`src/rtl/mul_issue_ctrl_if.sv`:
```
// mul_issue_ctrl_if
//
// Purpose: bundles every handshake and data signal around the Booth
// multiplier sequencer. This covers the operand intake, the launch/return
// path to the multiplier, the result buffer and the status flags.
//
// Modports:
//   slave  - the sequencer (mul_issue_ctrl) itself.
//   master - its environment: the datapath that supplies operands, the
//            multiplier, and the writeback consumer.
//
// Signal summary:
//   op_valid/op_ready/op_x/op_y         operand pair handshake
//   mul_start/mul_x/mul_y               launch of one multiply
//   mul_done/mul_product                multiplier completion and product
//   res_valid/res_ready/res_hi/res_lo   buffered result handshake
//   timeout                             sticky watchdog flag
//   busy                                sequencer not idle
interface mul_issue_ctrl_if #(
  parameter int WORD_SIZE = 32
);

  logic                     op_valid;
  logic                     op_ready;
  logic [WORD_SIZE-1:0]     op_x;
  logic [WORD_SIZE-1:0]     op_y;

  logic                     mul_start;
  logic [WORD_SIZE-1:0]     mul_x;
  logic [WORD_SIZE-1:0]     mul_y;
  logic                     mul_done;
  logic [2*WORD_SIZE-1:0]   mul_product;

  logic                     res_valid;
  logic                     res_ready;
  logic [WORD_SIZE-1:0]     res_hi;
  logic [WORD_SIZE-1:0]     res_lo;

  logic                     timeout;
  logic                     busy;

  modport slave (
    input  op_valid, op_x, op_y,
    input  mul_done, mul_product,
    input  res_ready,
    output op_ready,
    output mul_start, mul_x, mul_y,
    output res_valid, res_hi, res_lo,
    output timeout, busy
  );

  modport master (
    output op_valid, op_x, op_y,
    output mul_done, mul_product,
    output res_ready,
    input  op_ready,
    input  mul_start, mul_x, mul_y,
    input  res_valid, res_hi, res_lo,
    input  timeout, busy
  );

endinterface

```
`src/rtl/mul_issue_ctrl.sv`:
```
// mul_issue_ctrl
//
// Purpose: sequencer wrapped around the Booth multiplier. It accepts one
// signed operand pair, launches a single multiply with a one-cycle
// mul_start pulse and holds the operands steady until mul_done. It then
// buffers the 2*WORD_SIZE product as HI/LO words for writeback. One extra
// product can be parked internally (STALL) while the result buffer still
// waits for its consumer. A watchdog gives up on a multiply that has not
// completed within MAX_LAT cycles of mul_start and raises a sticky timeout
// flag.
//
// Ports:
//   clk   - system clock, rising edge
//   clr   - asynchronous active-low reset
//   bus   - mul_issue_ctrl_if.slave (operand, multiplier, result, status)
//
// Parameters:
//   WORD_SIZE - operand width (product is 2*WORD_SIZE)
//   MAX_LAT   - cycles from mul_start allowed for mul_done (>= 2)
//
// Build option:
//   MUL_ZERO_BYPASS_EN - when defined, a pair with a zero operand skips the
//   multiplier and produces a zero result directly from IDLE.
module mul_issue_ctrl #(
  parameter int WORD_SIZE = 32,
  parameter int MAX_LAT   = 40
) (
  input  logic            clk,
  input  logic            clr,
  mul_issue_ctrl_if.slave bus
);

  localparam int PW = 2 * WORD_SIZE;
  localparam int CW = $clog2(MAX_LAT + 1);
  localparam logic [CW-1:0] WDOG_LAST = CW'(MAX_LAT - 1);

  typedef enum logic [1:0] {
    IDLE,
    ISSUE,
    WAIT,
    STALL
  } state_t;

  state_t               state_q;
  state_t               state_n;

  logic [WORD_SIZE-1:0] x_q;
  logic [WORD_SIZE-1:0] y_q;
  logic [WORD_SIZE-1:0] hi_q;
  logic [WORD_SIZE-1:0] lo_q;
  logic                 res_valid_q;
  logic                 timeout_q;
  logic [PW-1:0]        held_q;
  logic [CW-1:0]        wdog_q;
  logic [CW-1:0]        wdog_n;

  logic                 accept;
  logic                 buf_free;
  logic                 load_res;
  logic [PW-1:0]        load_val;
  logic                 hold_load;
  logic [PW-1:0]        hold_val;
  logic                 timeout_set;

  // Next-state logic. The result buffer counts as free when it is empty or
  // is being drained this very cycle, so back-to-back results never bubble.
  // In WAIT a completing multiply wins over the watchdog on the last
  // allowed cycle.
  always_comb begin
    state_n     = state_q;
    wdog_n      = wdog_q;
    accept      = 1'b0;
    load_res    = 1'b0;
    load_val    = '0;
    hold_load   = 1'b0;
    hold_val    = bus.mul_product;
    timeout_set = 1'b0;
    buf_free    = !res_valid_q || bus.res_ready;

    case (state_q)
      IDLE: begin
        if (bus.op_valid) begin
          accept = 1'b1;
`ifdef MUL_ZERO_BYPASS_EN
          // A zero operand makes the product zero, so skip the multiplier
          // and deliver (or park) a zero result directly.
          if ((bus.op_x == '0) || (bus.op_y == '0)) begin
            if (buf_free) begin
              load_res = 1'b1;
              load_val = '0;
            end else begin
              hold_load = 1'b1;
              hold_val  = '0;
              state_n   = STALL;
            end
          end else begin
            state_n = ISSUE;
          end
`else
          state_n = ISSUE;
`endif
        end
      end

      ISSUE: begin
        wdog_n  = '0;
        state_n = WAIT;
      end

      WAIT: begin
        if (bus.mul_done) begin
          if (buf_free) begin
            load_res = 1'b1;
            load_val = bus.mul_product;
          end else begin
            hold_load = 1'b1;
            hold_val  = bus.mul_product;
          end
          state_n = buf_free ? IDLE : STALL;
        end else if (wdog_q == WDOG_LAST) begin
          timeout_set = 1'b1;
          state_n     = IDLE;
        end else begin
          wdog_n = wdog_q + CW'(1);
        end
      end

      STALL: begin
        // The buffer is always occupied here; it frees when res_ready is seen.
        if (bus.res_ready) begin
          load_res = 1'b1;
          load_val = held_q;
          state_n  = IDLE;
        end
      end

      default: begin
        state_n = IDLE;
      end
    endcase
  end

  // FSM state, watchdog and the sticky timeout flag.
  always_ff @(posedge clk or negedge clr) begin
    if (!clr) begin
      state_q   <= IDLE;
      wdog_q    <= '0;
      timeout_q <= 1'b0;
    end else begin
      state_q <= state_n;
      wdog_q  <= wdog_n;
      if (timeout_set) begin
        timeout_q <= 1'b1;
      end
    end
  end

  // Operand latch: captured once at acceptance and left untouched until the
  // next acceptance, which keeps mul_x/mul_y stable through the multiply.
  always_ff @(posedge clk or negedge clr) begin
    if (!clr) begin
      x_q <= '0;
      y_q <= '0;
    end else if (accept) begin
      x_q <= bus.op_x;
      y_q <= bus.op_y;
    end
  end

  // Result buffer plus the single parked product used by STALL. A load in
  // the same cycle as a transfer keeps res_valid high with the new data.
  always_ff @(posedge clk or negedge clr) begin
    if (!clr) begin
      res_valid_q <= 1'b0;
      hi_q        <= '0;
      lo_q        <= '0;
      held_q      <= '0;
    end else begin
      if (load_res) begin
        res_valid_q <= 1'b1;
        hi_q        <= load_val[PW-1:WORD_SIZE];
        lo_q        <= load_val[WORD_SIZE-1:0];
      end else if (res_valid_q && bus.res_ready) begin
        res_valid_q <= 1'b0;
      end
      if (hold_load) begin
        held_q <= hold_val;
      end
    end
  end

  assign bus.op_ready  = (state_q == IDLE);
  assign bus.busy      = (state_q != IDLE);
  assign bus.mul_start = (state_q == ISSUE);
  assign bus.mul_x     = x_q;
  assign bus.mul_y     = y_q;
  assign bus.res_valid = res_valid_q;
  assign bus.res_hi    = hi_q;
  assign bus.res_lo    = lo_q;
  assign bus.timeout   = timeout_q;

endmodule
```
`src/flat_wrapper.sv`:
```
// flat-port wrapper written by rule: the top's interface ports become plain ports
module mul_issue_ctrl_flat 
#(
  parameter int WORD_SIZE = 32,
  parameter int MAX_LAT   = 40
)
  (clk, clr, bus_op_valid, bus_op_x, bus_op_y, bus_mul_done, bus_mul_product, bus_res_ready, bus_op_ready, bus_mul_start, bus_mul_x, bus_mul_y, bus_res_valid, bus_res_hi, bus_res_lo, bus_timeout, bus_busy);
  mul_issue_ctrl_if #(.WORD_SIZE(WORD_SIZE)) bus_i ();
  input  logic clk;
  input  logic clr;
  input wire logic [$bits(bus_i.op_valid)-1:0] bus_op_valid;
  input wire logic [$bits(bus_i.op_x)-1:0] bus_op_x;
  input wire logic [$bits(bus_i.op_y)-1:0] bus_op_y;
  input wire logic [$bits(bus_i.mul_done)-1:0] bus_mul_done;
  input wire logic [$bits(bus_i.mul_product)-1:0] bus_mul_product;
  input wire logic [$bits(bus_i.res_ready)-1:0] bus_res_ready;
  output wire logic [$bits(bus_i.op_ready)-1:0] bus_op_ready;
  output wire logic [$bits(bus_i.mul_start)-1:0] bus_mul_start;
  output wire logic [$bits(bus_i.mul_x)-1:0] bus_mul_x;
  output wire logic [$bits(bus_i.mul_y)-1:0] bus_mul_y;
  output wire logic [$bits(bus_i.res_valid)-1:0] bus_res_valid;
  output wire logic [$bits(bus_i.res_hi)-1:0] bus_res_hi;
  output wire logic [$bits(bus_i.res_lo)-1:0] bus_res_lo;
  output wire logic [$bits(bus_i.timeout)-1:0] bus_timeout;
  output wire logic [$bits(bus_i.busy)-1:0] bus_busy;
  assign bus_i.op_valid = bus_op_valid;
  assign bus_i.op_x = bus_op_x;
  assign bus_i.op_y = bus_op_y;
  assign bus_i.mul_done = bus_mul_done;
  assign bus_i.mul_product = bus_mul_product;
  assign bus_i.res_ready = bus_res_ready;
  assign bus_op_ready = bus_i.op_ready;
  assign bus_mul_start = bus_i.mul_start;
  assign bus_mul_x = bus_i.mul_x;
  assign bus_mul_y = bus_i.mul_y;
  assign bus_res_valid = bus_i.res_valid;
  assign bus_res_hi = bus_i.res_hi;
  assign bus_res_lo = bus_i.res_lo;
  assign bus_timeout = bus_i.timeout;
  assign bus_busy = bus_i.busy;
  mul_issue_ctrl #(.WORD_SIZE(WORD_SIZE), .MAX_LAT(MAX_LAT)) u_core (.clk(clk), .clr(clr), .bus(bus_i));
endmodule
```
`config.mk`:
```
export PLATFORM = ihp-sg13g2
export DESIGN_NAME = mul_issue_ctrl_flat
export DESIGN_NICKNAME = d
export VERILOG_FILES = /design/src/rtl/mul_issue_ctrl_if.sv /design/src/rtl/mul_issue_ctrl.sv /design/src/flat_wrapper.sv
export SDC_FILE = /design/constraint.sdc
export NUM_CORES = 1
export LEC_CHECK = 0
export ABC_AREA = 0
export ABC_CLOCK_PERIOD_IN_PS = 1350
export BUFFER_PORTS_ARGS = -buffer_cell sg13g2_buf_2
export CAP_MARGIN = 40
export CORE_ASPECT_RATIO = 1.4
export CORE_MARGIN = 22
export CORE_UTILIZATION = 45
export CTS_CLUSTER_DIAMETER = 200
export DETAILED_ROUTE_END_ITERATION = 12
export GPL_TIMING_DRIVEN = 0
export PLACE_DENSITY = 0.75
export SLEW_MARGIN = 40
export SYNTH_ARGS = -nofsm -noshare
export SYNTH_HDL_FRONTEND = slang
export SYNTH_SLANG_ARGS = --single-unit
```
`constraint.sdc`:
```
create_clock -name clk -period 1.35 [get_ports clk]
set_clock_uncertainty 0.1 [all_clocks]
set_input_delay 0.0675 -clock clk [delete_from_list [all_inputs] [get_ports clk]]
set_output_delay 0.0675 -clock clk [all_outputs]
set_load 0.005 [all_outputs]
```
`ihp-sg13g2_excerpts/config.mk`:
```
# Excerpt of ihp-sg13g2/config.mk
# A value set with ?= is a default, which the design's own settings replace.
export DONT_USE_CELLS += \
sg13g2_lgcp_1 \
sg13g2_sighold \
sg13g2_slgcp_1 \
sg13g2_dfrbp_2
export CORE_MARGIN ?= 17.5
export PLACE_DENSITY ?= 0.65
export MIN_ROUTING_LAYER    ?= Metal2
export MAX_ROUTING_LAYER    ?= Metal5
```
`ihp-sg13g2_excerpts/tech.lef`:
```
# Excerpt of ihp-sg13g2/lef/sg13g2_tech.lef
LAYER Metal1
  TYPE ROUTING ;
  DIRECTION HORIZONTAL ;
  PITCH 0.42 ;
  WIDTH 0.16 ;
END Metal1
LAYER Metal2
  TYPE ROUTING ;
  DIRECTION VERTICAL ;
  PITCH 0.48 ;
  WIDTH 0.20 ;
END Metal2
LAYER Metal3
  TYPE ROUTING ;
  DIRECTION HORIZONTAL ;
  PITCH 0.42 ;
  WIDTH 0.20 ;
END Metal3
LAYER Metal4
  TYPE ROUTING ;
  DIRECTION VERTICAL ;
  PITCH 0.48 ;
  WIDTH 0.20 ;
END Metal4
LAYER Metal5
  TYPE ROUTING ;
  DIRECTION HORIZONTAL ;
  PITCH 0.42 ;
  WIDTH 0.20 ;
END Metal5
# Excerpt of ihp-sg13g2/lef/sg13g2_stdcell.lef
SITE CoreSite
  CLASS CORE ;
  SIZE 0.48 BY 3.78 ;
END CoreSite
```
`ihp-sg13g2_excerpts/setRC.tcl`:
```
# Excerpt of ihp-sg13g2/setRC.tcl
# kohm/um and pF/um, for estimates until the routed wires are extracted.
set_layer_rc -layer Metal2 -resistance 2.53519E-03 -capacitance 1.69121E-04
set_layer_rc -layer Metal3 -resistance 1.54329E-03 -capacitance 1.82832E-04
set_layer_rc -layer Metal4 -resistance 6.31424E-04 -capacitance 1.66454E-04
set_layer_rc -layer Metal5 -resistance 6.84051E-04 -capacitance 8.57431E-05
set_wire_rc -signal -resistance 2.07259E-03 -capacitance 1.73072E-04
set_wire_rc -clock -resistance 2.48603E-03 -capacitance 1.44812E-04
```
`ihp-sg13g2_excerpts/cells.lib`:
```
/* An excerpt, not the whole library; the values are those that the flow read. Cells: for some kinds
   of gate, the type with the most instances after synthesis of the first run. Some cells of the
   worst setup path after layout of the first run are included. Some of that path's arcs have their
   delay table, with only the index points near the path's slews and loads. Everything else is left
   out. */
/* ihp-sg13g2/lib/sg13g2_stdcell_typ_1p20V_25C.lib */
library (sg13g2_stdcell_typ_1p20V_25C) {
  delay_model : table_lookup;
  capacitive_load_unit (1,pf);
  leakage_power_unit : "1pW";
  time_unit : "1ns";
  voltage_unit : "1V";
  input_threshold_pct_fall : 50;
  input_threshold_pct_rise : 50;
  nom_temperature : 25;
  nom_voltage : 1.2;
  output_threshold_pct_fall : 50;
  output_threshold_pct_rise : 50;
  slew_lower_threshold_pct_fall : 20;
  slew_lower_threshold_pct_rise : 20;
  slew_upper_threshold_pct_fall : 80;
  slew_upper_threshold_pct_rise : 80;
  operating_conditions (sg13g2_stdcell_typ_1p20V_25C) {
    process : 1;
    temperature : 25;
    voltage : 1.2;
  }
  lu_table_template (TIMING_DELAY_7x7ds1) {
    variable_1 : input_net_transition;
    variable_2 : total_output_net_capacitance;
  }
  cell (sg13g2_buf_8) {
    area : 23.5872;
    pin (X) {
      direction : "output";
      function : "A";
      max_capacitance : 2.4;
      timing () {
        related_pin : "A";
        timing_sense : positive_unate;
        timing_type : combinational;
        cell_fall (TIMING_DELAY_7x7ds1) {
          index_1 ("0.0186, 0.0966, 0.174");
          index_2 ("0.001, 0.1872");
          values ( \
            "0.0630408, 0.128584", \
            "0.100198, 0.166951", \
            "0.124937, 0.193854" \
          );
        }
      }
    }
    pin (A) {
      direction : "input";
      capacitance : 0.00856578;
    }
  }
  cell (sg13g2_dfrbpq_1) {
    area : 48.9888;
    cell_leakage_power : 510.516;
    pin (Q) {
      direction : "output";
      function : "IQ";
      max_capacitance : 0.3;
      timing () {
        related_pin : "CLK";
        timing_sense : non_unate;
        timing_type : rising_edge;
        cell_fall (TIMING_DELAY_7x7ds1) {
          index_1 ("0.0186, 0.0966, 0.174");
          index_2 ("0.001, 0.0234");
          values ( \
            "0.154285, 0.209118", \
            "0.191894, 0.246853", \
            "0.217177, 0.272107" \
          );
        }
      }
    }
    pin (CLK) {
      direction : "input";
      capacitance : 0.00276968;
    }
    pin (D) {
      direction : "input";
      capacitance : 0.00141962;
    }
    pin (RESET_B) {
      direction : "input";
      capacitance : 0.00508666;
    }
    ff (IQ,IQN) {
      clear : "RESET_B'";
      clocked_on : "CLK";
      next_state : "D";
    }
  }
  cell (sg13g2_inv_1) {
    area : 5.4432;
    cell_leakage_power : 63.0032;
    pin (Y) {
      direction : "output";
      function : "!(A)";
      max_capacitance : 0.3;
    }
    pin (A) {
      direction : "input";
      capacitance : 0.00286745;
    }
  }
  cell (sg13g2_mux2_1) {
    area : 18.144;
    cell_leakage_power : 246.339;
    pin (X) {
      direction : "output";
      function : "(!S*A0)+(S*A1)";
      max_capacitance : 0.3;
    }
    pin (A0) {
      direction : "input";
      capacitance : 0.00278055;
    }
    pin (A1) {
      direction : "input";
      capacitance : 0.00288461;
    }
    pin (S) {
      direction : "input";
      capacitance : 0.00505031;
    }
  }
  cell (sg13g2_nand3b_1) {
    area : 12.7008;
    pin (Y) {
      direction : "output";
      function : "!(!A_N*B*C)";
      max_capacitance : 0.3;
      timing () {
        related_pin : "A_N";
        timing_sense : positive_unate;
        timing_type : combinational;
        cell_fall (TIMING_DELAY_7x7ds1) {
          index_1 ("0.0186, 0.0966, 0.174");
          index_2 ("0.001, 0.0234, 0.039");
          values ( \
            "0.0761481, 0.214057, 0.307378", \
            "0.107709, 0.245637, 0.339225", \
            "0.127132, 0.265134, 0.35891" \
          );
        }
      }
    }
    pin (A_N) {
      direction : "input";
      capacitance : 0.00222256;
    }
    pin (B) {
      direction : "input";
      capacitance : 0.00297309;
    }
    pin (C) {
      direction : "input";
      capacitance : 0.00298984;
    }
  }
  cell (sg13g2_nor2_2) {
    area : 10.8864;
    pin (Y) {
      direction : "output";
      function : "!(A+B)";
      max_capacitance : 0.3;
      timing () {
        related_pin : "B";
        timing_sense : negative_unate;
        timing_type : combinational;
        cell_rise (TIMING_DELAY_7x7ds1) {
          index_1 ("0.0186, 0.0966, 0.174, 0.3294");
          index_2 ("0.001, 0.0234, 0.039");
          values ( \
            "0.0310609, 0.0993172, 0.144975", \
            "0.0515849, 0.133242, 0.179925", \
            "0.062146, 0.161613, 0.212425", \
            "0.0767924, 0.204997, 0.266687" \
          );
        }
      }
    }
    pin (A) {
      direction : "input";
      capacitance : 0.00580332;
    }
    pin (B) {
      direction : "input";
      capacitance : 0.00560432;
    }
  }
  cell (sg13g2_or2_1) {
    area : 9.072;
    pin (X) {
      direction : "output";
      function : "(A+B)";
      max_capacitance : 0.3;
      timing () {
        related_pin : "A";
        timing_sense : positive_unate;
        timing_type : combinational;
        cell_rise (TIMING_DELAY_7x7ds1) {
          index_1 ("0.0186, 0.0966, 0.174");
          index_2 ("0.001, 0.0234");
          values ( \
            "0.0563667, 0.122341", \
            "0.0935304, 0.160028", \
            "0.117497, 0.184864" \
          );
        }
      }
    }
    pin (A) {
      direction : "input";
      capacitance : 0.00246875;
    }
    pin (B) {
      direction : "input";
      capacitance : 0.00229712;
    }
  }
}
```
# --- After elaboration in Yosys (flattened, before gate mapping) ---
# Cells that the tools add are included.
classes:
  n_addsub: 1
  eq_ne: 9
  n_mux: 27
  reduce_logical: 9
op_table:
  columns: ["operator", "n"]
  rows:
  - ["$mux W64", 3]
  - ["$pmux W64 S2", 1]
  - ["$mux W1", 13]
  - ["$mux W6", 2]
  - ["$pmux W6 S2", 1]
  - ["$mux W2", 5]
  - ["$ne A2 B2 Y1 const B", 4]
  - ["$pmux W2 S4", 1]
  - ["$add A6 B1 Y6 const B", 1]
  - ["$eq A6 B6 Y1 const B", 1]
  - ["$reduce_and A3 Y1", 2]
  - ["$reduce_bool A2 Y1", 3]
  - ["$eq A2 B2 Y1 const B", 2]
  - ["$ne A3 B2 Y1 const B", 1]
  - ["$eq A2 B1 Y1 const B", 1]
  - ["$logic_not A2 Y1", 1]
  - ["$pmux W1 S2", 1]
  - ["$logic_and A1 B1 Y1", 1]
  - ["$logic_not A1 Y1", 1]
  - ["$logic_or A1 B1 Y1", 1]
totals:
  reg_bits: 202
  in_bits: 133
  output_inout_bits: 133
  wordCells: 55

# --- Logic depth before layout (Yosys ltp) ---
# Gate-level depths: netlist of the first run.
logic_depth:
  depth_word: 6
  ltp_mapped: 8
  ltp_nobuf: 4

# --- Worst setup path before layout of the first run ---
# OpenSTA, ideal clock, no wires.
synth_timing:
  path_kind: "flip-flop to flip-flop"
  from: "reg u_core.state_q[0]"
  to: "reg u_core.res_valid_q, in the netlist u_core.bus.res_valid"
  setup_ps: 119
  arrival_ps: 871
  t_required_ps: 1131
  path_slack_ps: 260
  stages_incl_launch_ff: 9
  path_buffers: 4
  synth_period_minus_slack_ps: 1090
  cell_sequence: "dfrbpq_1 buf_8 nand3b_1 nor2_2 or2_1 buf_8 buf_16 buf_16 nand2b_1"
synth_between:
  elab_chain_len: 3
  elab_cells_between_ends: 5
  classes_between: "2 x eq/ne; 2 x mux; 1 x reduce/logical"
synth_rtl:
  columns: ["element", "line", "source"]
  rows:
  - ["start, declared", "mul_issue_ctrl.sv:44", "state_t state_q;"]
  - ["start signal, assigned", "mul_issue_ctrl.sv:150", "state_q <= state_n;"]
  - ["$eq A2 B2 Y1", "mul_issue_ctrl.sv:80", "case (state_q)"]
  - ["$pmux W1 S2 (*)", "mul_issue_ctrl.sv:80", null]
  - ["$mux W1 / $reduce_bool A2 Y1 (equally long branches)", null, null]
  - ["end signal, assigned", "mul_issue_ctrl.sv:174", "res_valid_q <= 1'b0;"]
  - ["end signal, assigned", "mul_issue_ctrl.sv:180", "res_valid_q <= 1'b1;"]
  - ["end signal, assigned", "mul_issue_ctrl.sv:184", "res_valid_q <= 1'b0;"]
  - ["end, declared", "mul_issue_ctrl.sv:51", "logic res_valid_q;"]
# Mark *: on every way between the ends. The rest lies on a longest branch, timed or not.
# A chain may end at the register's enable or synchronous reset.

# --- Worst setup path after layout of the first run ---
layout_timing:
  from: "reg u_core.state_q[0]"
  to: "reg u_core.lo_q[0], in the netlist u_core.bus.res_lo[0]"
layout_between:
  elab_chain_len: 2
  elab_cells_between_ends: 4
  classes_between: "2 x eq/ne; 2 x mux"
layout_rtl:
  columns: ["element", "line", "source"]
  rows:
  - ["$eq A2 B2 Y1", "mul_issue_ctrl.sv:80", null]
  - ["$pmux W64 S2 / $pmux W1 S2 (equally long branches)", "mul_issue_ctrl.sv:80", null]
  - ["end signal, assigned", "mul_issue_ctrl.sv:182", "lo_q <= load_val[WORD_SIZE-1:0];"]
  - ["end, declared", "mul_issue_ctrl.sv:50", "logic [WORD_SIZE-1:0] lo_q;"]
# Parallel ways exist; a longest one is shown, timed or not.

# --- The excerpt's cells in the synthesized netlist of the first run ---
synth_cell_usage:
  columns: ["cell", "n", "area_um2"]
  rows:
  - ["dfrbpq_1", 202, 9895.7]
  - ["mux2_1", 132, 2395.0]
  - ["inv_1", 68, 370.1]
  - ["buf_8", 11, 259.5]
  - ["nor2_2", 3, 32.7]
  - ["nand3b_1", 1, 12.7]
  - ["or2_1", 1, 9.1]
  - ["types not in the excerpt (16)", 190, 2129.5]
  - ["all cells", 608, 15104.2]

# --- Cell delays on the worst setup path of the routed design of the first run ---
# Extracted parasitics: loads include the wires, and delays are computed at the effective capacitance, not at the whole load.
layout_launch:
  path_kind: "flip-flop to flip-flop"
  launch_clock_arrival_ns: 0.2919
layout_path_arcs:
  columns: ["cell", "pins", "edges", "input_wire_delay_ns", "input_slew_ns", "fanout", "load_pF", "cell_delay_ns"]
  rows:
  - ["dfrbpq_1", "CLK to Q", "rise to fall", 0.0000, 0.0274, 1, 0.0092, 0.1785]
  - ["buf_8", "A to X", "fall to fall", 0.0000, 0.0369, 7, 0.0318, 0.0825]
  - ["nand3b_1", "A_N to Y", "fall to fall", 0.0005, 0.0272, 2, 0.0128, 0.1524]
  - ["nor2_2", "B to Y", "fall to rise", 0.0001, 0.1279, 2, 0.0140, 0.1074]
  - ["or2_1", "A to X", "rise to rise", 0.0002, 0.0895, 1, 0.0093, 0.1147]
  - ["buf_8", "A to X", "rise to rise", 0.0001, 0.0481, 2, 0.0286, 0.0809]
  - ["buf_16", "A to X", "rise to rise", 0.0004, 0.0282, 3, 0.0446, 0.0691]
  - ["buf_16", "A to X", "rise to rise", 0.0008, 0.0249, 8, 0.1010, 0.0778]
  - ["buf_16", "A to X", "rise to rise", 0.0022, 0.0379, 3, 0.0263, 0.0703]
  - ["buf_16", "A to X", "rise to rise", 0.0003, 0.0213, 8, 0.0455, 0.0659]
  - ["o21ai_1", "A2 to Y", "rise to fall", 0.0011, 0.0248, 1, 0.0073, 0.0679]
layout_capture:
  arrival_ns: 1.3649
  t_required_ns: 1.4132
  path_slack_ns: 0.0483

==> results.yml, run 1 <==
cells_and_area:
  area_growth_syn_to_layout_pct: 47.05
  final_cells: 1118
  layout_commonest_cell: "buf_2"
  layout.nets: 1250
  mostFrequentLayoutCells: "buf_2 (277), dfrbpq_1 (201), mux2_1 (132)"
  fin_util_pct: 66.70
  multi_input_area_mm2: 0.004039
  filler_cell_count: 1402
  drive_above_1_share_pct: 33.45
  seq_area_mm2: 0.009898
  n_antenna_cell: 0
floorplan:
  die_h_um: 260.8
  initial_core_util_pct: 45.36
  boundaryPins: 266
  core_area_mm2: 0.03330
  fp.dieW_um: 198.9
  n_tap_cell: 0
  rows: 57
  die_area_mm2: 0.05186
routing:
  via_per_inst: 5.885
  dr_total_vias: 6579
  drt_wl_total_um: 36780
  avgRoutedWirePerCell_um: 32.90
  post-route-drc-count: 0
  dr.pass1.iters: 4
  drtIter0Drc: 268
  ant_nets: 0
synthesis:
  syn-num-nets: 741
  synth.avg_cell_area_um2: 24.85
  synth.distinct_cells: 23
  synth_area_leaders: "dfrbpq_1 (66%), mux2_1 (16%), a22oi_1 (4.7%)"
  synth_top_area_share_pct: 65.52
  ys_ff_latch: 202
  syn_area_mm2: 0.01511
  synthFlopType: "dfrbpq_1"
  synth_cells: 608
  ys_warn_count: 1
  synth_top_area_cell: "dfrbpq_1"
  yosysSeqAreaShare_pct: 65.52
clocking:
  cts.sinks: 202
  cts_tree: "done"
  clockBufferDepth: 3
  clk_pin_slew_ns: 0.03
  cts_buffers: 31
  root_buffer: "buf_8"
  clk_latency_ns: 0.29
  h-tree-depth: 2
global_route:
  grt_pass1_vias: 6875
  antenna_found_initial: 0
  grt_pass1_wl_um: 53680
  grtUsageTotal_pct: 9.120
  grt_max_degree: 9
  grt.overflow.total: 0
place:
  placedCellCount: 943
  numPortBuffers: 265
  gp_congestion: 0.5541
  dp_hpwl_um: 26410
setup_path:
  cp_data_arrival_time_ns: 1.36
  cp-end-kind: "register"
  rrSetupSlack_ns: 0.05
  reg2reg_depth: 10
  path_class: "register to register"
  critPathCapture: "u_core.bus.res_lo[0]"
  critPathMaxFanout: 8
  required_ns: 1.41
  critical_path.startpoint: "u_core.state_q[0]"
  startpoint_type: "register"
  reg2reg_to: "u_core.bus.res_lo[0]"
  reg2reg_from: "u_core.state_q[0]"
worst_hold_path:
  hold_class: "input pin to register"
  min_delay_path_depth: 4
sta:
  slew-limit-headroom_pct: 89.96
  timing.fmax_mhz: 768.2
  period_share_pct: 96.42
  fin_crit_ns: 1.302
  rsz0062_at_grt: "true"
  hold_viol_final: 0
  setup_viol: 0
  slew_viol_final: 0
  drv_fanout: 0
  tightestPinTransition_ns: 0.2517
power:
  leakagePower_nw: 939.9
  power_mw: 24.03
  power_density_mw_per_mm2: 1082
  peakVddDrop_mv: 32.38
outcome:
  outcome: "complete, no violations"
job:
  cap_violations: 0
==> cell families (layout without fill, tap and decap cells) <==
group | count (synthesis) | count (layout) | share of synthesized area [%]
multiplexers | 132 | 132 | 15.86
buffers and inverters | 108 | 618 | 7.760
AO/OA/AOI/OAI | 135 | 135 | 8.969
AND/OR/NAND/NOR | 31 | 31 | 1.898
flip-flops | 202 | 202 | 65.52
==> power by group <==
part	switching, mW	internal, mW	total [mW]
Clock	1.71	3.37	5.08
Sequential	0.922	12.0	12.9
Combinational	2.34	3.66	6.00
Total	4.97	19.1	24.0
==> through the flow <==
step | hold WS, ns | TNS [ns] | setup WS [ns] | area, µm²
3_5_place_dp | 0.1611 | -80.11 | -0.7342 | 18020
6_report | 0.05423 | 0 | 0.04830 | 22210
2_1_floorplan | 0.06451 | 0 | 0.2596 | 15110
3_3_place_gp | 0.1594 | -289.62 | -1.514 | 17510
5_1_grt | 0.04395 | -0.7451 | -0.04630 | 22210
4_1_cts | 0.04522 | 0 | 0.006338 | 21920
==> layer usage <==
metal,vias up,GRT usage (%),routed length [µm]
Metal5,-,0,0
Metal4,0,0.1775,1170
Metal3,136,12.75,14510
Metal2,3118,24.85,21100
Metal1,3325,-,-
==> Yosys cell counts (3+ instances only) <==
library cell	instances
nand2b_1	3
nor2b_1	5
buf_2	9
buf_8	11
nand2_1	4
buf_4	12
and3_1	4
buf_16	6
mux2_1	132
nor2_1	6
dfrbpq_1	202
nor2_2	3
a22oi_1	65
and2_1	3
o21ai_1	65
inv_1	68
==> critical path: stages, from the launching register on <==
cell and delay, ns:
dfrbpq_1 0.18, buf_8 0.08, nand3b_1 0.15, nor2_2 0.11, or2_1 0.11, buf_8 0.08
buf_16 0.07, buf_16 0.08, buf_16 0.07, buf_16 0.07, o21ai_1 0.07
==> registers in the layout, summed over array words and instances (netlist names) <==
register,count
u_core.state_q,2
u_core.held_q,64
u_core.wdog_q,6
u_core.bus.mul_y,32
u_core.bus.res_valid,1
u_core.bus.res_lo,32
u_core.bus.mul_x,32
u_core.bus.res_hi,32
u_core.bus.timeout,1
==> area by class of cell <==
class,instances,area share (%)
multi-input cells,298,18.18
plain buffers,39,3.602
repair buffers,477,25.54
inverters,68,1.666
flip-flops and latches,202,44.56
clock buffers,34,6.453
==> worst min-delay path by stage <==
| stage | slack, ns | endpoint | startpoint |
|---|---|---|---|
| 2_1_floorplan | 0.06 | u_core.bus.mul_x[0] | clr |
| 3_3_place_gp | 0.16 | u_core.bus.mul_x[16] | bus_op_x[16] |
| 3_5_place_dp | 0.16 | u_core.bus.mul_x[16] | bus_op_x[16] |
| 4_1_cts | 0.05 | u_core.bus.mul_x[5] | bus_op_valid |
| 5_1_grt | 0.04 | u_core.bus.mul_x[5] | bus_op_valid |
| 6_report | 0.05 | u_core.bus.mul_x[5] | bus_op_valid |
==> repair_timing <==
item,in CTS,in global routing
hold buffers,130,0
endpoints found under the setup margin,180,90
pin swaps,6,12
hold endpoints to repair,195,0
gates resized for setup,73,17
setup buffers,2,10
Note: power is estimated with default switching activity, not from simulation.
==> run 2: changes to the inputs <==
CTS_BUF_LIST = sg13g2_buf_4 sg13g2_buf_8   (was unset)
==> run 2 against run 1 <==
Effect of this change:
- largest cell class unchanged
- flip-flop and latch count is the same
- combinational power is essentially flat
- via count shrank 0.64%
- power shrank 7.6%
- count of clock-buffer cells in the layout shrank 1
==> results.yml, run 2 (synthesis results as in run 1) <==
power:
  peakVddDrop_mv: 17.47
  leakagePower_nw: 955.1
  power_density_mw_per_mm2: 1028
floorplan:
  rows: 57
  die_area_mm2: 0.05186
  initial_core_util_pct: 45.36
  fp.dieW_um: 198.9
  die_h_um: 260.8
  n_tap_cell: 0
  boundaryPins: 266
  core_area_mm2: 0.03330
place:
  placedCellCount: 943
  gp_congestion: 0.5541
  numPortBuffers: 265
  dp_hpwl_um: 26410
global_route:
  grt.overflow.total: 0
  grtUsageTotal_pct: 9.012
  grt_pass1_wl_um: 53170
  grt_max_degree: 9
  antenna_found_initial: 0
  grt_pass1_vias: 6867
setup_path:
  startpoint_type: "register"
  cp_slowest_cell: "dfrbpq_2"
  crit_buf_inv: 5
  cp-end-kind: "register"
  cp_data_arrival_time_ns: 1.33
  critPathMaxFanout: 8
  required_ns: 1.36
  critPathTopFamily: "buffers and inverters"
  path_cells: "buf_8 > and3_1 > buf_1 > buf_2 > buf_2 > buf_1 > a22oi_1 > o21ai_1"
  path_class: "register to register"
  slowest_delay_ns: 0.19
cells_and_area:
  layout_commonest_cell: "buf_2"
  area_growth_syn_to_layout_pct: 42.87
  top_register: "u_core.held_q"
  fin_util_pct: 64.81
  seq_area_mm2: 0.009898
  filler_cell_count: 1468
  mostFrequentLayoutCells: "buf_2 (279), dfrbpq_1 (201), mux2_1 (132)"
  drive_above_1_share_pct: 33.54
  multi_input_area_mm2: 0.004039
  n_antenna_cell: 0
  final_cells: 1118
  layout.nets: 1250
  largest_reg_flops: 64
sta:
  setup_viol: 0
  period_share_pct: 97.71
  slew-limit-headroom_pct: 89.82
  tightestPinTransition_ns: 0.2552
  timing.fmax_mhz: 758.1
  fin_setup_tns_ns: 0
  rsz0062_at_grt: "true"
  drv_fanout: 0
  slew_viol_final: 0
  fin_crit_ns: 1.319
  hold_viol_final: 0
clocking:
  clk_latency_ns: 0.26
  cts_tree: "done"
  root_buffer: "buf_8"
  h-tree-depth: 2
  cts_buffers: 31
  cts.sinks: 202
  clockBufferDepth: 3
  clk_pin_slew_ns: 0.04
worst_hold_path:
  hold_class: "input pin to register"
outcome:
  outcome: "complete, no violations"
routing:
  via_per_inst: 5.847
  dr.pass1.iters: 4
  ant_nets: 0
  dr_total_vias: 6537
  drt_wl_total_um: 36400
  post-route-drc-count: 0
  drtIter0Drc: 356
  avgRoutedWirePerCell_um: 32.56
job:
  cap_violations: 0
-- run 2: worst register-to-register path: cells and delay by family (launching register included) --
kind / cells / stage delay, ns
flops: 1 / 0.19
compound gates: 2 / 0.23
simple gates: 1 / 0.12
buf+inv: 5 / 0.52
-- run 2: what timing repair did --
item / 4_1_cts / 5_1_grt
hold endpoints to repair: 195 / 0
setup buffers: 2 / 10
gates resized for setup: 73 / 16
hold buffers: 130 / 0
endpoints found under the setup margin: 182 / 93
pin swaps: 6 / 10
cloned: 0 / 0
-- run 2: final timing paths --
path | start | endpoint | slack [ns] | depth (start not counted)
max | u_core.state_q[1] | u_core.bus.res_hi[7] | 0.03 | 8
min | bus_op_valid | u_core.bus.mul_x[5] | 0.09 | 4
max reg2reg | u_core.state_q[1] | u_core.bus.res_hi[7] | 0.03 | 8
min reg2reg | u_core.bus.timeout | u_core.bus.timeout | 0.19 | 1
max in group asynchronous | clr | u_core.held_q[36] | 0.16 | 6
min in group asynchronous | clr | u_core.bus.mul_x[30] | 0.20 | 3
-- run 2: per-layer routing --
metal | routed length, µm | vias to the layer above | track usage (%)
Metal1 | - | 3321 | -
Metal2 | 20730 | 3060 | 24.18
Metal3 | 14400 | 156 | 12.81
Metal4 | 1269 | 0 | 0.2790
Metal5 | 0 | - | 0
-- run 2: layout make-up --
class                   count  share of cell area [%]
flip-flops and latches    202                   45.86
repair buffers            477                   26.31
multi-input cells         298                   18.71
plain buffers              39                   3.707
clock buffers              33                   3.607
inverters                  68                   1.715
clock inverters             1                 0.08407
-- run 2: power breakdown --
group / internal [mW] / switching (mW)
Clock: 1.81 / 1.45
Combinational: 3.67 / 2.33
Sequential: 12.0 / 0.911
Total: 17.5 / 4.70
-- run 2: through the flow --
step | power, mW | worst slack [ns] | hold WS, ns | instance area [µm²]
after floorplan | 15.61 | 0.2596 | 0.06451 | 15110
after detailed placement | 18.27 | -0.7342 | 0.1611 | 18020
final | 22.19 | 0.03086 | 0.09048 | 21580
after global routing | 23.15 | -0.04311 | 0.08617 | 21580
after CTS | 22.00 | 0.0006289 | 0.07909 | 21280
after global placement | 18.01 | -1.514 | 0.1594 | 17510
